File: config.mk
export PLATFORM = ihp-sg13g2
export DESIGN_NAME = multicore_run_ctrl
export DESIGN_NICKNAME = d
export VERILOG_FILES = /design/src/rtl/mcrc_pkg.sv /design/src/rtl/core_stop_monitor.sv /design/src/rtl/multicore_run_ctrl.sv
export SDC_FILE = /design/constraint.sdc
export NUM_CORES = 1
export LEC_CHECK = 0
export CAP_MARGIN = 10
export CORE_ASPECT_RATIO = 1.25
export CORE_MARGIN = 20
export CORE_UTILIZATION = 45
export CTS_BUF_LIST = sg13g2_buf_4 sg13g2_buf_8
export DETAILED_ROUTE_END_ITERATION = 7
export DONT_BUFFER_PORTS = 1
export PLACE_DENSITY = 0.7
export SLEW_MARGIN = 15
export SYNTH_ARGS = -nofsm -noshare
export SYNTH_HDL_FRONTEND = slang
export SYNTH_SLANG_ARGS = --single-unit
File: constraint.sdc
create_clock -name clk -period 1.8 [get_ports clk]
set_input_delay 0.18 -clock clk [delete_from_list [all_inputs] [get_ports clk]]
set_output_delay 0.18 -clock clk [all_outputs]
set_load 0.005 [all_outputs]
File: src/rtl/mcrc_pkg.sv
// Shared types and helpers for the multicore run controller.
// State encoding and 32-bit lane packing of per-core buses.
package mcrc_pkg;

    typedef enum logic [2:0] {
        ST_IDLE    = 3'd0,
        ST_RESET   = 3'd1,
        ST_RUN     = 3'd2,
        ST_DONE    = 3'd3,
        ST_TIMEOUT = 3'd4
    } state_t;

    localparam int unsigned LANE_W = 32;

    function automatic int unsigned lane_lsb(input int unsigned idx);
        return LANE_W * idx;
    endfunction

endpackage

File: src/rtl/core_stop_monitor.sv
// Per-core watcher of the data-memory write port.
// Flags the stop token and keeps a saturating write count.
module core_stop_monitor
    import mcrc_pkg::*;
#(
    parameter int unsigned CNT_W     = 16,
    parameter logic [31:0] STOP_ADDR = 32'h0000_00FC,
    parameter logic [31:0] STOP_DATA = 32'h0000_0001
) (
    input  logic             clk,
    input  logic             rst,
    input  logic             memwrite_i,
    input  logic [31:0]      adr_i,
    input  logic [31:0]      data_i,
    input  logic             enable_i,
    input  logic             clear_i,
    output logic             stop_hit_o,
    output logic             done_o,
    output logic [CNT_W-1:0] wr_count_o
);

    logic             done_q, done_d;
    logic [CNT_W-1:0] wr_q, wr_d;

    assign stop_hit_o = enable_i && memwrite_i &&
                        (adr_i == STOP_ADDR) &&
                        (data_i == STOP_DATA);

    // Next-state: clear on a new run, count and latch only while enabled.
    always_comb begin
        done_d = done_q;
        wr_d   = wr_q;
        if (clear_i) begin
            done_d = 1'b0;
            wr_d   = '0;
        end else if (enable_i) begin
            if (memwrite_i && (wr_q != {CNT_W{1'b1}})) begin
                wr_d = wr_q + 1'b1;
            end
            if (stop_hit_o) begin
                done_d = 1'b1;
            end
        end
    end

    // State register with synchronous active-low reset.
    always_ff @(posedge clk) begin
        if (!rst) begin
            done_q <= 1'b0;
            wr_q   <= '0;
        end else begin
            done_q <= done_d;
            wr_q   <= wr_d;
        end
    end

    assign done_o     = done_q;
    assign wr_count_o = wr_q;

endmodule

File: src/rtl/multicore_run_ctrl.sv
// Run controller: sequences core reset, bounds the run,
// and reports completion via per-core stop-token monitors.
module multicore_run_ctrl
    import mcrc_pkg::*;
#(
    parameter int unsigned NCORES     = 2,
    parameter int unsigned RST_CYCLES = 3,
    parameter int unsigned MAX_CYCLES = 15,
    parameter int unsigned CNT_W      = 16,
    parameter logic [31:0] STOP_ADDR  = 32'h0000_00FC,
    parameter logic [31:0] STOP_DATA  = 32'h0000_0001
) (
    input  logic                      clk,
    input  logic                      rst,
    input  logic                      start,
    input  logic [NCORES-1:0]         core_memwrite,
    input  logic [32*NCORES-1:0]      core_dataadr,
    input  logic [32*NCORES-1:0]      core_writedata,
    output logic                      core_rst,
    output logic                      running,
    output logic                      done,
    output logic                      timeout,
    output logic [NCORES-1:0]         done_mask,
    output logic [CNT_W-1:0]          cycle_count,
    output logic [CNT_W*NCORES-1:0]   wr_count
);

    localparam int unsigned RW = (RST_CYCLES > 1) ? $clog2(RST_CYCLES) : 1;

    state_t            state_q, state_d;
    logic [RW-1:0]     rcnt_q, rcnt_d;
    logic [CNT_W-1:0]  cyc_q, cyc_d;
    logic              core_rst_q;
    logic              running_q;
    logic              done_q, done_d;
    logic              timeout_q, timeout_d;
    logic              clear_w;
    logic              run_w;
    logic [NCORES-1:0] hit_w;
    logic [NCORES-1:0] mask_w;
    logic [NCORES-1:0] mask_nxt;

    assign run_w    = (state_q == ST_RUN);
    assign mask_nxt = mask_w | hit_w;

    for (genvar g = 0; g < NCORES; g++) begin : g_mon
        core_stop_monitor #(
            .CNT_W     (CNT_W),
            .STOP_ADDR (STOP_ADDR),
            .STOP_DATA (STOP_DATA)
        ) u_mon (
            .clk        (clk),
            .rst        (rst),
            .memwrite_i (core_memwrite[g]),
            .adr_i      (core_dataadr[lane_lsb(g) +: LANE_W]),
            .data_i     (core_writedata[lane_lsb(g) +: LANE_W]),
            .enable_i   (run_w),
            .clear_i    (clear_w),
            .stop_hit_o (hit_w[g]),
            .done_o     (mask_w[g]),
            .wr_count_o (wr_count[g*CNT_W +: CNT_W])
        );
    end

    // Next-state and flag logic; the last stop hit beats budget expiry.
    always_comb begin
        state_d   = state_q;
        rcnt_d    = rcnt_q;
        cyc_d     = cyc_q;
        done_d    = done_q;
        timeout_d = timeout_q;
        clear_w   = 1'b0;
        case (state_q)
            ST_IDLE, ST_DONE, ST_TIMEOUT: begin
                if (start) begin
                    state_d   = ST_RESET;
                    rcnt_d    = '0;
                    cyc_d     = '0;
                    done_d    = 1'b0;
                    timeout_d = 1'b0;
                    clear_w   = 1'b1;
                end
            end
            ST_RESET: begin
                if (rcnt_q == RW'(RST_CYCLES - 1)) begin
                    state_d = ST_RUN;
                end else begin
                    rcnt_d = rcnt_q + 1'b1;
                end
            end
            ST_RUN: begin
                cyc_d = cyc_q + 1'b1;
                if (&mask_nxt) begin
                    state_d = ST_DONE;
                    done_d  = 1'b1;
                end else if (cyc_q == CNT_W'(MAX_CYCLES - 1)) begin
                    state_d   = ST_TIMEOUT;
                    timeout_d = 1'b1;
                end
            end
            default: begin
                state_d = ST_IDLE;
            end
        endcase
    end

    // Registered state, counters and outputs derived from next state.
    always_ff @(posedge clk) begin
        if (!rst) begin
            state_q    <= ST_IDLE;
            rcnt_q     <= '0;
            cyc_q      <= '0;
            core_rst_q <= 1'b1;
            running_q  <= 1'b0;
            done_q     <= 1'b0;
            timeout_q  <= 1'b0;
        end else begin
            state_q    <= state_d;
            rcnt_q     <= rcnt_d;
            cyc_q      <= cyc_d;
            core_rst_q <= (state_d != ST_RUN);
            running_q  <= (state_d == ST_RUN);
            done_q     <= done_d;
            timeout_q  <= timeout_d;
        end
    end

    assign core_rst    = core_rst_q;
    assign running     = running_q;
    assign done        = done_q;
    assign timeout     = timeout_q;
    assign done_mask   = mask_w;
    assign cycle_count = cyc_q;

endmodule

==> run_results.csv <==
group,metric,value,unit
sta,rsz0062_at_grt,"false",
yosys,syn_area_per_cell,16.1,um^2
power_and_ir_drop,seqPwrFrac,61.5,%
sta,relSlewSlack,87.7,%
clock_tree,cts_tree,"built",
die,initial_core_util,46.6,%
yosys,yosysUniqueCellTypes,30,
die,die-width,143,um
critical_path,slowest_delay,0.28,ns
sta,clock-skew-final,0.00602,ns
sta,period_minus_slack,1.44,ns
yosys,synth_seq_area_share,48.7,%
power_and_ir_drop,switching_power,0.000423,W
route,num_vias,2796,
place,io_buffers,0,
route,drtIter0Drc,104,
clock_tree,cts_setup_buffers,0,
sta,drv_fanout,1,
die,core_region_area,12800,um^2
clock_tree,cts-buffers-inserted,17,
sta,finalCritPeriodShare,80.3,%
final_layout,seqCellArea,2890,um^2
place,dp_hpwl,12400,um
critical_path,critical_path_required,2.01,ns
critical_path,crit_slowest_cell,"nor4_2",
die,n_tap_cell,0,
final_layout,drive_above_1_share,6.22,%
sta,slew_viol_final,0,
final_layout,syn_to_final_growth,14.1,%
yosys,synth_cells,369,
sta,worst_slew_pin_slew,0.309,ns
global_routing,grt_max_degree,17,
yosys,synth_seq_cells,59,
yosys,ys_warn_count,1,
critical_path,crit_type,"reg -> reg",
power_and_ir_drop,leakagePower,392,nW
critical_path,crit_chain,"buf_1 -> nor2_1 -> a22oi_1 -> nor4_2 -> nand4_1 -> xor2_1 -> nor2_1",
place,gp_congestion,0.562,
sta,setup_tns,0,ns
final_layout,multi_input_area,2810,um^2
yosys,yosysTopAreaCellShare,48.7,%
critical_path,start_kind,"flop",
final_layout,antenna_cells,0,
yosys,synth.cell_area,5940,um^2
outcome,violations,"max-fanout violations",
power_and_ir_drop,pwr-share-comb,2.5,%
clock_tree,post_cts_resized,0,
yosys,synthTopCellsByArea,"dfrbpq_1 (49%), nor2_1 (7.6%), nor4_1 (5.3%), xor2_1 (4.6%), nand4_1 (3.5%)",
sta,setup_violations,0,
critical_path,crit_path_frequent_cell,"nor2_1",
power_and_ir_drop,power.density,427,nW/um^2
final_layout,fill_cells,747,
route,post_drt_wl_per_cell,32.5,um
critical_path,cp.arrival,1.65,ns
global_routing,grt.overflow.total,0,
clock_tree,clk_pin_slew,0.03,ns
route,drc,0,
die,io_pins,187,
power_and_ir_drop,p_sw_share,14.6,%
sta,hold_viol_final,0,
global_routing,grt_first_pass_wirelength,21400,um
yosys,synth_top_area_cell,"dfrbpq_1",
power_and_ir_drop,power,0.00290,W
clock_tree,cts-root-buf,"buf_4",
clock_tree,clock_sinks,59,
route,first_pass_iters,4,
min_path,hold_path.class,"in -> reg",
global_routing,grt_usage,8.33,%
route,postRouteAntennaNets,0,
power_and_ir_drop,p_int,0.00247,W
critical_path,crit_fanout,8,
power_and_ir_drop,power_frac_clock,36.0,%
final_layout,nets,580,
route,drt-total-wl,14600,um
die,die_h,168,um
global_routing,antenna_found_initial,0,
global_routing,grt_pass1_vias,2769,
critical_path,end_kind,"flop",
die,die_area,24000,um^2
clock_tree,cts_max_path_buffers,2,
clock_tree,h-tree-depth,4,
flow_run,maxCapViolCount,0,
power_and_ir_drop,irDropWorstVdd,4.30,mV
sta,fmax,0.692,GHz
outcome,status,"finished with violations",
route,vias_per_cell,6.21,
final_layout,layout_common_cells,"nor2_1 (62), dfrbpq_1 (59), tiehi (59)",
clock_tree,ctsHoldBuffers,1,
final_layout,final_common_cell,"nor2_1",
clock_tree,worstSkewPairLatency,0.33,ns
die,rows,33,
kinds of logic (layout without fill, tap and decap cells):
family	count (synthesis)	after routing	share of synthesized area (%)
DFF	59	59	48.7
AOI/OAI and AO/OA	38	38	6.35
muxes	1	1	0.305
and+or+nand+nor	201	201	32.6
other	1	59	0.122
xor gates and xnor gates	33	33	8.06
buffers and inverters	36	59	3.94
sequential cells by signal, summed over array words and instances, names as in the netlist:
name / cells
g_mon.u_mon.done_o: 2
state_q: 3
cycle_count: 16
done: 1
core_rst: 1
running: 1
rcnt_q: 2
timeout: 1
g_mon.u_mon.wr_count_o: 32
cell type report:
type                    instances  area share [%]
clock buffers                  17            5.78
clock inverters                 5           0.401
inverters                      26            2.09
multi-input cells             273            41.4
flip-flops and latches         59            42.6
tie cells                      59            6.32
repair buffers                 11            1.34
power groups by stage:
stage / combinational (W) / clock, W / sequential [W]
2_1_floorplan: 0.0000551 / 0 / 0.00180
3_3_place_gp: 0.0000677 / 0 / 0.00180
3_5_place_dp: 0.0000689 / 0 / 0.00180
4_1_cts: 0.0000712 / 0.00107 / 0.00178
5_1_grt: 0.0000827 / 0.00114 / 0.00178
6_report: 0.0000723 / 0.00104 / 0.00178
worst max-delay path: cells and delay by family, from the launching register on:
| kind | cells | cell delay [ns] |
|---|---|---|
| flip-flops | 1 | 0.17 |
| AND/OR/NAND/NOR | 4 | 0.65 |
| buffers and inverters | 1 | 0.13 |
| AO/OA/AOI/OAI | 1 | 0.23 |
| XOR/XNOR | 1 | 0.13 |
per-stage QoR:
| step | cells | utilization [%] | hold slack (ns) | area, um^2 | worst slack (ns) |
|---|---|---|---|---|---|
| 3_3_place_gp | 427 | 49.7 | 0.278 | 6340 | 0.333 |
| 4_1_cts | 450 | 53.2 | 0.00491 | 6780 | 0.303 |
| 2_1_floorplan | 427 | - | 0.267 | 6360 | 0.501 |
| 6_report | 450 | 53.2 | 0.0171 | 6780 | 0.355 |
| 3_5_place_dp | 427 | 49.7 | 0.279 | 6340 | 0.305 |
| 5_1_grt | 450 | 53.2 | 0.00176 | 6780 | 0.197 |
per-layer routing:
metal | wire, um | up-vias | GRT usage [%]
Metal3 | 5840 | 54 | 12.3
Metal2 | 8550 | 1287 | 22.0
Metal4 | 249 | 2 | 0
Metal5 | 2 | - | 0
Metal1 | - | 1453 | -
final timing paths:
check / from / slack, ns / endpoint / cells past startpoint
max: state_q[1] / 0.36 / cycle_count[11] / 7
min: start / 0.02 / state_q[2] / 3
max reg2reg: state_q[1] / 0.36 / cycle_count[11] / 7
min reg2reg: rcnt_q[0] / 0.32 / rcnt_q[0] / 2
cells in the mapped netlist (all sizes together):
cell     n
nand2b   3
buf     10
xor2    19
nor4    36
a21oi   12
nand3   15
a22oi    8
dfrbpq  59
nand2   27
a21o     2
and4     9
inv     26
tiehi    1
o21ai   14
nor2b   10
nor3     8
nand4   19
xnor2   14
or2      1
a221oi   2
and2     5
or4      4
mux2     1
and3     2
nor2    62
Power figures use the tool's default switching activity.
